File: config.mk
export PLATFORM = ihp-sg13g2
export DESIGN_NAME = multicycle_controller
export DESIGN_NICKNAME = d
export VERILOG_FILES = /design/src/rtl/multicycle_controller_pkg.sv /design/src/rtl/multicycle_controller_aludec.sv /design/src/rtl/multicycle_controller.sv
export SDC_FILE = /design/constraint.sdc
export NUM_CORES = 1
export LEC_CHECK = 0
export BUFFER_PORTS_ARGS = -buffer_cell sg13g2_buf_4
export CAP_MARGIN = 20
export CORE_ASPECT_RATIO = 0.7
export CORE_UTILIZATION = 30
export CTS_CLUSTER_DIAMETER = 120
export DETAILED_ROUTE_END_ITERATION = 7
export MAX_ROUTING_LAYER = Metal4
export SLEW_MARGIN = 20
export SYNTH_ARGS = -nofsm -noshare
export SYNTH_HDL_FRONTEND = slang
export SYNTH_SLANG_ARGS = --single-unit
export TNS_END_PERCENT = 10
File: constraint.sdc
create_clock -name clk -period 1.3 [get_ports clk]
set_input_delay 0.065 -clock clk [delete_from_list [all_inputs] [get_ports clk]]
set_output_delay 0.065 -clock clk [all_outputs]
set_load 0.01 [all_outputs]
File: src/rtl/multicycle_controller_pkg.sv
// Shared definitions for the multicycle controller and its datapath:
// FSM state type, opcode constants, ALU operation codes, mux-select codes
// and the packed bundle of registered control outputs.
package multicycle_controller_pkg;

  typedef enum logic [3:0] {
    S_RST,
    S_FETCH,
    S_DECODE,
    S_MEMADR,
    S_MEMREAD,
    S_MEMWB,
    S_MEMWRITE,
    S_EXECR,
    S_EXECI,
    S_ALUWB,
    S_BRANCH,
    S_JAL,
    S_HALT
  } state_e;

  localparam logic [6:0] OP_LW  = 7'b0000011;
  localparam logic [6:0] OP_SW  = 7'b0100011;
  localparam logic [6:0] OP_R   = 7'b0110011;
  localparam logic [6:0] OP_I   = 7'b0010011;
  localparam logic [6:0] OP_BR  = 7'b1100011;
  localparam logic [6:0] OP_JAL = 7'b1101111;

  localparam logic [2:0] ALU_ADD = 3'b000;
  localparam logic [2:0] ALU_SUB = 3'b001;
  localparam logic [2:0] ALU_AND = 3'b010;
  localparam logic [2:0] ALU_OR  = 3'b011;
  localparam logic [2:0] ALU_SLT = 3'b101;

  // ALUOp: how the ALU decoder chooses the operation
  localparam logic [1:0] ALUOP_ADD   = 2'b00;
  localparam logic [1:0] ALUOP_SUB   = 2'b01;
  localparam logic [1:0] ALUOP_FUNCT = 2'b10;

  localparam logic [1:0] SRCA_PC    = 2'b00;
  localparam logic [1:0] SRCA_OLDPC = 2'b01;
  localparam logic [1:0] SRCA_A     = 2'b10;

  localparam logic [1:0] SRCB_WD   = 2'b00;
  localparam logic [1:0] SRCB_IMM  = 2'b01;
  localparam logic [1:0] SRCB_FOUR = 2'b10;

  localparam logic [1:0] RES_ALUOUT    = 2'b00;
  localparam logic [1:0] RES_DATA      = 2'b01;
  localparam logic [1:0] RES_ALURESULT = 2'b10;

  localparam logic [1:0] IMM_I = 2'b00;
  localparam logic [1:0] IMM_S = 2'b01;
  localparam logic [1:0] IMM_B = 2'b10;
  localparam logic [1:0] IMM_J = 2'b11;

  typedef struct packed {
    logic       pc_write;
    logic       adr_src;
    logic       mem_write;
    logic       ir_write;
    logic       reg_write;
    logic [1:0] result_src;
    logic [1:0] alu_src_a;
    logic [1:0] alu_src_b;
    logic [1:0] imm_src;
    logic [1:0] alu_op;
    logic       branch;
    logic       halted;
    logic       retire;
  } ctrl_t;

  function automatic logic is_legal(input logic [6:0] op);
    return op inside {OP_LW, OP_SW, OP_R, OP_I, OP_BR, OP_JAL};
  endfunction

endpackage

File: src/rtl/multicycle_controller_aludec.sv
// ALU decoder: maps ALUOp plus the latched instruction fields to ALUControl.
// Ports:
//   op_i, funct3_i, funct7b5_i  latched instruction fields
//   alu_op_i                    ALUOp from the FSM
//   alu_control_o               ALU operation code
module multicycle_controller_aludec
  import multicycle_controller_pkg::*;
(
  input  logic [6:0] op_i,
  input  logic [2:0] funct3_i,
  input  logic       funct7b5_i,
  input  logic [1:0] alu_op_i,
  output logic [2:0] alu_control_o
);

  always_comb begin
    alu_control_o = ALU_ADD;
    case (alu_op_i)
      ALUOP_SUB: alu_control_o = ALU_SUB;
      ALUOP_FUNCT: begin
        case (funct3_i)
          // instr[30] only selects sub for register-register ops; addi ignores it
          3'b000:  alu_control_o = (op_i == OP_R && funct7b5_i) ? ALU_SUB : ALU_ADD;
          3'b010:  alu_control_o = ALU_SLT;
          3'b110:  alu_control_o = ALU_OR;
          3'b111:  alu_control_o = ALU_AND;
          default: alu_control_o = ALU_ADD;
        endcase
      end
      default: alu_control_o = ALU_ADD;
    endcase
  end

endmodule

File: src/rtl/multicycle_controller.sv
// Multicycle RISC-V style controller: Moore FSM with registered outputs.
// Ports:
//   clk, reset (async, active-low)
//   op, funct3, funct7b5   instruction fields from memory read data
//   Zero                   ALU zero flag (used in BRANCH)
//   PCWrite..RegWrite      datapath strobes/selects
//   ResultSrc..ImmSrc      datapath mux selects
//   ALUControl             ALU operation
//   halted, retire         status
//
// state    | meaning
// ---------+-------------------------------------------
// RST      | one idle cycle after reset release
// FETCH    | read instr, latch fields, PC <= PC+4
// DECODE   | read regs, compute branch/jal target
// MEMADR   | compute load/store address
// MEMREAD  | read data memory
// MEMWB    | write load data to register file
// MEMWRITE | write data memory
// EXECR    | register-register ALU op
// EXECI    | register-immediate ALU op
// ALUWB    | write ALU result to register file
// BRANCH   | compare, conditionally take branch
// JAL      | PC <= target, compute link address
// HALT     | stopped on illegal opcode
module multicycle_controller
  import multicycle_controller_pkg::*;
#(
  parameter bit HALT_ON_ILLEGAL = 1'b1
) (
  input  logic       clk,
  input  logic       reset,
  input  logic [6:0] op,
  input  logic [2:0] funct3,
  input  logic       funct7b5,
  input  logic       Zero,
  output logic       PCWrite,
  output logic       AdrSrc,
  output logic       MemWrite,
  output logic       IRWrite,
  output logic       RegWrite,
  output logic [1:0] ResultSrc,
  output logic [1:0] ALUSrcA,
  output logic [1:0] ALUSrcB,
  output logic [1:0] ImmSrc,
  output logic [2:0] ALUControl,
  output logic       halted,
  output logic       retire
);

  state_e     state_q, state_d;
  ctrl_t      ctrl_q, ctrl_d;
  logic [6:0] op_q, op_n;
  logic [2:0] funct3_q, funct3_n;
  logic       funct7b5_q, funct7b5_n;
  logic       rst_done_q;

  // Outputs are registered from the next state, so decode must see the
  // field values that will be latched at this edge.
  always_comb begin
    op_n       = (state_q == S_FETCH) ? op       : op_q;
    funct3_n   = (state_q == S_FETCH) ? funct3   : funct3_q;
    funct7b5_n = (state_q == S_FETCH) ? funct7b5 : funct7b5_q;
  end

  always_comb begin
    state_d = state_q;
    case (state_q)
      // rst_done_q holds RST for one full cycle after release
      S_RST:      if (rst_done_q) state_d = S_FETCH;
      S_FETCH:    state_d = S_DECODE;
      S_DECODE: begin
        case (op_q)
          OP_LW, OP_SW: state_d = S_MEMADR;
          OP_R:         state_d = S_EXECR;
          OP_I:         state_d = S_EXECI;
          OP_BR:        state_d = S_BRANCH;
          OP_JAL:       state_d = S_JAL;
          default:      state_d = HALT_ON_ILLEGAL ? S_HALT : S_FETCH;
        endcase
      end
      S_MEMADR:   state_d = (op_q == OP_LW) ? S_MEMREAD : S_MEMWRITE;
      S_MEMREAD:  state_d = S_MEMWB;
      S_EXECR, S_EXECI, S_JAL: state_d = S_ALUWB;
      S_MEMWB, S_MEMWRITE, S_ALUWB, S_BRANCH: state_d = S_FETCH;
      S_HALT:     state_d = S_HALT;
      default:    state_d = S_RST;
    endcase
  end

  always_comb begin
    ctrl_d = '0;
    case (state_d)
      S_FETCH: begin
        ctrl_d.ir_write   = 1'b1;
        ctrl_d.pc_write   = 1'b1;
        ctrl_d.alu_src_a  = SRCA_PC;
        ctrl_d.alu_src_b  = SRCB_FOUR;
        ctrl_d.result_src = RES_ALURESULT;
      end
      S_DECODE: begin
        ctrl_d.alu_src_a = SRCA_OLDPC;
        ctrl_d.alu_src_b = SRCB_IMM;
        ctrl_d.imm_src   = (op_n == OP_JAL) ? IMM_J : IMM_B;
        ctrl_d.retire    = !HALT_ON_ILLEGAL && !is_legal(op_n);
      end
      S_MEMADR: begin
        ctrl_d.alu_src_a = SRCA_A;
        ctrl_d.alu_src_b = SRCB_IMM;
        ctrl_d.imm_src   = (op_n == OP_SW) ? IMM_S : IMM_I;
      end
      S_MEMREAD: ctrl_d.adr_src = 1'b1;
      S_MEMWB: begin
        ctrl_d.result_src = RES_DATA;
        ctrl_d.reg_write  = 1'b1;
        ctrl_d.retire     = 1'b1;
      end
      S_MEMWRITE: begin
        ctrl_d.adr_src   = 1'b1;
        ctrl_d.mem_write = 1'b1;
        ctrl_d.retire    = 1'b1;
      end
      S_EXECR: begin
        ctrl_d.alu_src_a = SRCA_A;
        ctrl_d.alu_src_b = SRCB_WD;
        ctrl_d.alu_op    = ALUOP_FUNCT;
      end
      S_EXECI: begin
        ctrl_d.alu_src_a = SRCA_A;
        ctrl_d.alu_src_b = SRCB_IMM;
        ctrl_d.imm_src   = IMM_I;
        ctrl_d.alu_op    = ALUOP_FUNCT;
      end
      S_ALUWB: begin
        ctrl_d.reg_write = 1'b1;
        ctrl_d.retire    = 1'b1;
      end
      S_BRANCH: begin
        ctrl_d.alu_src_a = SRCA_A;
        ctrl_d.alu_src_b = SRCB_WD;
        ctrl_d.alu_op    = ALUOP_SUB;
        ctrl_d.branch    = 1'b1;
        ctrl_d.retire    = 1'b1;
      end
      S_JAL: begin
        ctrl_d.alu_src_a = SRCA_OLDPC;
        ctrl_d.alu_src_b = SRCB_FOUR;
        ctrl_d.pc_write  = 1'b1;
      end
      S_HALT:  ctrl_d.halted = 1'b1;
      default: ctrl_d = '0;
    endcase
  end

  // Async clear drops every strobe the moment reset asserts.
  always_ff @(posedge clk or negedge reset) begin
    if (!reset) begin
      state_q    <= S_RST;
      ctrl_q     <= '0;
      op_q       <= '0;
      funct3_q   <= '0;
      funct7b5_q <= 1'b0;
      rst_done_q <= 1'b0;
    end else begin
      state_q    <= state_d;
      ctrl_q     <= ctrl_d;
      op_q       <= op_n;
      funct3_q   <= funct3_n;
      funct7b5_q <= funct7b5_n;
      rst_done_q <= 1'b1;
    end
  end

  multicycle_controller_aludec aludec (
    .op_i         (op_q),
    .funct3_i     (funct3_q),
    .funct7b5_i   (funct7b5_q),
    .alu_op_i     (ctrl_q.alu_op),
    .alu_control_o(ALUControl)
  );

  // Zero is only valid during the BRANCH cycle itself, so the taken
  // decision cannot be registered.
  assign PCWrite   = ctrl_q.pc_write |
                     (ctrl_q.branch & (((funct3_q == 3'b000) & Zero) |
                                       ((funct3_q == 3'b001) & ~Zero)));
  assign AdrSrc    = ctrl_q.adr_src;
  assign MemWrite  = ctrl_q.mem_write;
  assign IRWrite   = ctrl_q.ir_write;
  assign RegWrite  = ctrl_q.reg_write;
  assign ResultSrc = ctrl_q.result_src;
  assign ALUSrcA   = ctrl_q.alu_src_a;
  assign ALUSrcB   = ctrl_q.alu_src_b;
  assign ImmSrc    = ctrl_q.imm_src;
  assign halted    = ctrl_q.halted;
  assign retire    = ctrl_q.retire;

endmodule

Word-level counts from Yosys, hierarchy flattened --
Cells that the tools add are included.
Storage, ports and cells: word-level logic and storage cells 97, register bits 34, output and inout bits 18, input port bits 14
Cells by class: muxes and demuxes 22, reduce and logical (&&, ||, !) cells 13, eq/ne operators 38, bitwise gates (word level) 6
Operator list (count):
- == test 4 bit (second input constant) | 10
- one-hot mux 4 bit (5 select lines) | 2
- == test 4 x 3 -> 1 bit (second input constant) | 8
- one-hot mux 4 bit (8 select lines) | 1
- == test 7 x 6 -> 1 bit (second input constant) | 3
- == test 7 bit (second input constant) | 3
- == test 4 x 2 -> 1 bit (second input constant) | 4
- OR reduction 2 bit | 7
- one-hot mux 2 bit (2 select lines) | 3
- one-hot mux 3 bit (4 select lines) | 1
- two-way mux 1 bit | 11
- == test 4 x 1 -> 1 bit (second input constant) | 2
- OR reduction 4 bit | 2
- == test 7 x 2 -> 1 bit (second input constant) | 1
- == test 7 x 5 -> 1 bit (second input constant) | 1
- two-way mux 7 bit | 1
- == test 3 bit (second input constant) | 2
- one-hot mux 3 bit (2 select lines) | 1
- zero test 4 bit | 1
- two-way mux 4 bit | 1
- bitwise AND 1 bit | 3
- == test 3 x 1 -> 1 bit (second input constant) | 1
- == test 3 x 2 -> 1 bit (second input constant) | 1
- zero test 3 bit | 1
- other kinds (7) | 8

Depth between registers and ports, before layout --
word-level depth 7, depth in mapped cells 8

Cells and area by module --
A second synthesis with hierarchy kept.
Unflattened totals: cell total of the unflattened synthesis 149, area, all modules 2792.3 µm²
Modules (own cells, without submodules):
- multicycle_controller | times used 1, cells each 136, sequential area each 1518.7 µm², area an instance 2665.3 µm²
- multicycle_controller_aludec | times used 1, cells each 13, sequential area each 0.0 µm², area an instance 127.0 µm²

Worst setup path before layout --
Ideal clock, no wire load.
path type register to register, start point register state_q[2], end point register ctrl_q, in the netlist ImmSrc[0], data required time 1176 ps, clock period less this slack 1085 ps, data arrival time 961 ps, slack 215 ps, cell stages (with the launch flop) 7, cell sequence dfrbpq_1 or2_1 buf_4 nor3_2 buf_2 nand4_1 a21oi_1
RTL lines:
- from (decl) | RTL line multicycle_controller.sv:51 | state_e state_q, state_d;
- from (signal assigned) | RTL line multicycle_controller.sv:165 | state_q <= state_d;
- to (signal assigned) | RTL line multicycle_controller.sv:166 | ctrl_q <= ctrl_d;
- to (decl) | RTL line multicycle_controller.sv:52 | ctrl_t ctrl_q, ctrl_d;

Final worst setup path --
start point register state_q[3], end point register op_q[3]
Between the ends: cells in the longest elaborated chain, start to end 2
Ends and longest elaborated chain:
- == test 4 x 1 -> 1 bit | RTL line multicycle_controller.sv:61 | op_n = (state_q == S_FETCH) ? op : op_q;
- two-way mux 7 bit | RTL line multicycle_controller.sv:61
- to (signal assigned) | RTL line multicycle_controller.sv:167 | op_q <= op_n;
- to (decl) | RTL line multicycle_controller.sv:53 | logic [6:0] op_q, op_n;
Every way passes these cells. A chain may end at the register's enable or synchronous reset.

==> results.toml <==
[run_status]
outcome = "completed"

[worst_setup_path]
slowest_stage = "dfrbpq_1"
path_buf_inv = 2
worstPathArrival_ps = 1310
r2r-start = "state_q[3]"
cp_common_cell = "buf_2"
r2r-end = "op_q[3]"
path_cells = "or2_1 > nor3_2 > buf_2 > buf_2 > mux2_1"
worstRegToRegCells = 5
critical_path_class = "register to register"
startpoint_type = "register"
slowest_delay_ps = 220
cp.required_ps = 1400
critPathCaptureType = "register"
cp_top_family = "simple AND/OR/NAND/NOR gates"
cp_max_fo = 8
rrSetupSlack_ps = 100

[clock_network]
path_clk_slew_ps = 40
clockRootBuffer = "buf_4"
cts-buffers-inserted = 9
clock_tree.htree_level_count = 3
cts_tree = "done"
clk_latency_ps = 220
hold_buffers = 0
clock_sinks = 31
cts_buffer_depth = 2

[detailed_routing]
finalWirelength_um = 4600
dr.pass1.iters = 4
wl_per_cell_um = 24.3
drc = 0
ant_nets = 0
vias = 1094
vias_per_cell = 5.79
drt_iter0_markers = 86

[timing]
fmax_mhz = 830
max-slew-margin-rel_pct = 91.4
tns_ps = 0
report.final.slew_viol_count = 0
drv_fanout = 0
period_needed_ps = 1200
grt_setup_unrepaired = "no"
fin_crit_sh_pct = 92.6
final-hold-violation-count = 0
finalSetupViolations = 0
tightest_slew_ps = 214
holdWs_ps = 34.1
skew_ps = 5.50

[placement]
place_area_um2 = 3120
hpwl_um = 3620
port-buffer-count = 31
gp_congestion = 0.579

[finish]
diodes = 0
ff_latch_area_um2 = 1520
final_net_count = 204
drive_gt1_share_pct = 27.5
stdcell_area_um2 = 3280
multi_input_area_um2 = 1020
fill_cells = 526
area_growth_pct = 24.3
final_util_pct = 38.9

[floorplan]
num_io_pins = 32
die-area_um2 = 16700
num_rows = 20
dieWidth_um = 147
core_um2 = 8420
fp.dieH_um = 113
num_tap_cells = 0
initial_utilization_pct = 31.3

[synth]
yosysUniqueCellTypes = 32
synthTopCellsByArea = "dfrbpq_1 (58%), mux2_1 (6.9%), nand2_1 (3.0%)"
syn-cell-area_um2 = 2640
ys_seq_area_share_pct = 57.6
synth_top_area_share_pct = 57.6
synthTopCellsByCount = "dfrbpq_1 (31), nand2_1 (11), nor2_1 (11)"
synth_nets = 154
synth_top_area_cell = "dfrbpq_1"
synth_flop_cell = "dfrbpq_1"
synth.most_common_cell = "dfrbpq_1"
ys.warnings.count = 1
avgSynthCellArea_um2 = 18.8
synthCells = 140
synth_seq_cells = 31

[global_route]
grt_max_degree = 9
grt_overflow = 0
grt.total_usage_pct = 5.97
grt_antenna_before_repair = 0
grt_pass1_wl_um = 7570
first_global_vias = 1264

[run]
cap_viol_max_count = 0

[hold_path]
min_to = "funct7b5_q"
hp-start = "funct7b5"
hold_class = "input port to register"
whs_path_depth = 2

[power]
powerDensity_nw_per_um2 = 1120
vdd_drop_max_mv = 12.9
power_mw = 3.66
p_leak_nw = 340
## layout make-up
cell class              count  area share [%]
flip-flops and latches     31            46.3
clock buffers               9            3.99
repair buffers             44            16.7
tie cells                   1           0.221
multi-input cells          95            31.2
clock inverters             1           0.166
inverters                   8            1.33
## metal layers
layer | track usage (%) | wire length, µm | vias to the layer above
Metal5 | - | 0 | -
Metal1 | - | - | 599
Metal3 | 7.74 | 2390 | 14
Metal2 | 9.53 | 2180 | 481
Metal4 | 0 | 36 | 0
## layout by cell type, fill, tap and decap left out
master,synthesis,layout
nand3b_1,1,1
nand4_1,4,4
buf_1,1,11
nor2_2,2,2
nand2_2,1,1
nand2b_1,4,4
nand3_1,4,4
mux2_1,10,10
tiehi,1,1
nor2b_2,1,1
a22oi_1,1,1
or3_1,2,2
nor3_2,3,3
a221oi_1,1,1
xnor2_1,2,2
nor2_1,11,11
dfrbpq_1,31,31
buf_2,2,2
and3_1,1,1
nor2b_1,4,4
inv_1,8,9
buf_4,2,40
a21o_1,2,2
o21ai_1,8,8
and2_1,1,1
or2_1,7,7
nor4_1,3,2
a21oi_2,1,1
nor3_1,3,3
nand2_1,11,11
nor4_2,0,1
a21oi_1,6,6
mux2_2,1,1
## state kept, by name (all words and copies together) (netlist names)
signal,flops
ALUSrcB,1
AdrSrc,1
funct3_q,3
MemWrite,1
ALUSrcA,2
RegWrite,1
ResultSrc,1
ctrl_q,3
rst_done_q,1
retire,1
ImmSrc,2
state_q,4
IRWrite,1
funct7b5_q,1
halted,1
op_q,7
## logic make-up (layout without fill, tap and decap cells)
| group | count (synthesis) | after routing | synth area share [%] |
|---|---|---|---|
| flops | 31 | 31 | 57.6 |
| xor+xnor | 2 | 2 | 1.10 |
| simple gates | 63 | 63 | 22.4 |
| compound gates | 19 | 19 | 7.29 |
| buf+inv | 13 | 62 | 3.72 |
| mux | 11 | 11 | 7.64 |
| other cells | 1 | 1 | 0.275 |
## worst reg2reg max path, delay by kind of cell (launching register included)
| family | cells | stage delay (ps) |
|---|---|---|
| and+or+nand+nor | 2 | 380 |
| buffers and inverters | 2 | 310 |
| muxes | 1 | 180 |
| DFF | 1 | 220 |
## worst max path at each step
stage               start   endpoint  slack, ps  cells after the start
3_3_place_gp   state_q[3]    op_q[2]        100                      5
5_1_grt        state_q[3]  ImmSrc[0]        0.5                      6
6_report       state_q[3]    op_q[3]        100                      5
4_1_cts        state_q[3]    op_q[3]         30                      5
2_1_floorplan  state_q[2]  ImmSrc[0]        220                      6
3_5_place_dp   state_q[3]    op_q[3]         50                      5
## report_power, final
| group | internal [mW] | switching, mW |
|---|---|---|
| combinational | 0.615 | 0.574 |
| sequential | 1.82 | 0.176 |
| clock | 0.255 | 0.219 |
| total | 2.69 | 0.969 |
## through the flow
step	setup WS (ps)	std cells
detailed placement	51.1	178
global route	0.456	189
global placement	101	178
finish	95.8	189
floorplan	215	140
CTS	29.1	188
## repair_timing
action	CTS	global route
gates resized for setup	0	2
setup buffers	0	1
setup endpoints to repair	0	9
Power figures use the tool's default switching activity.
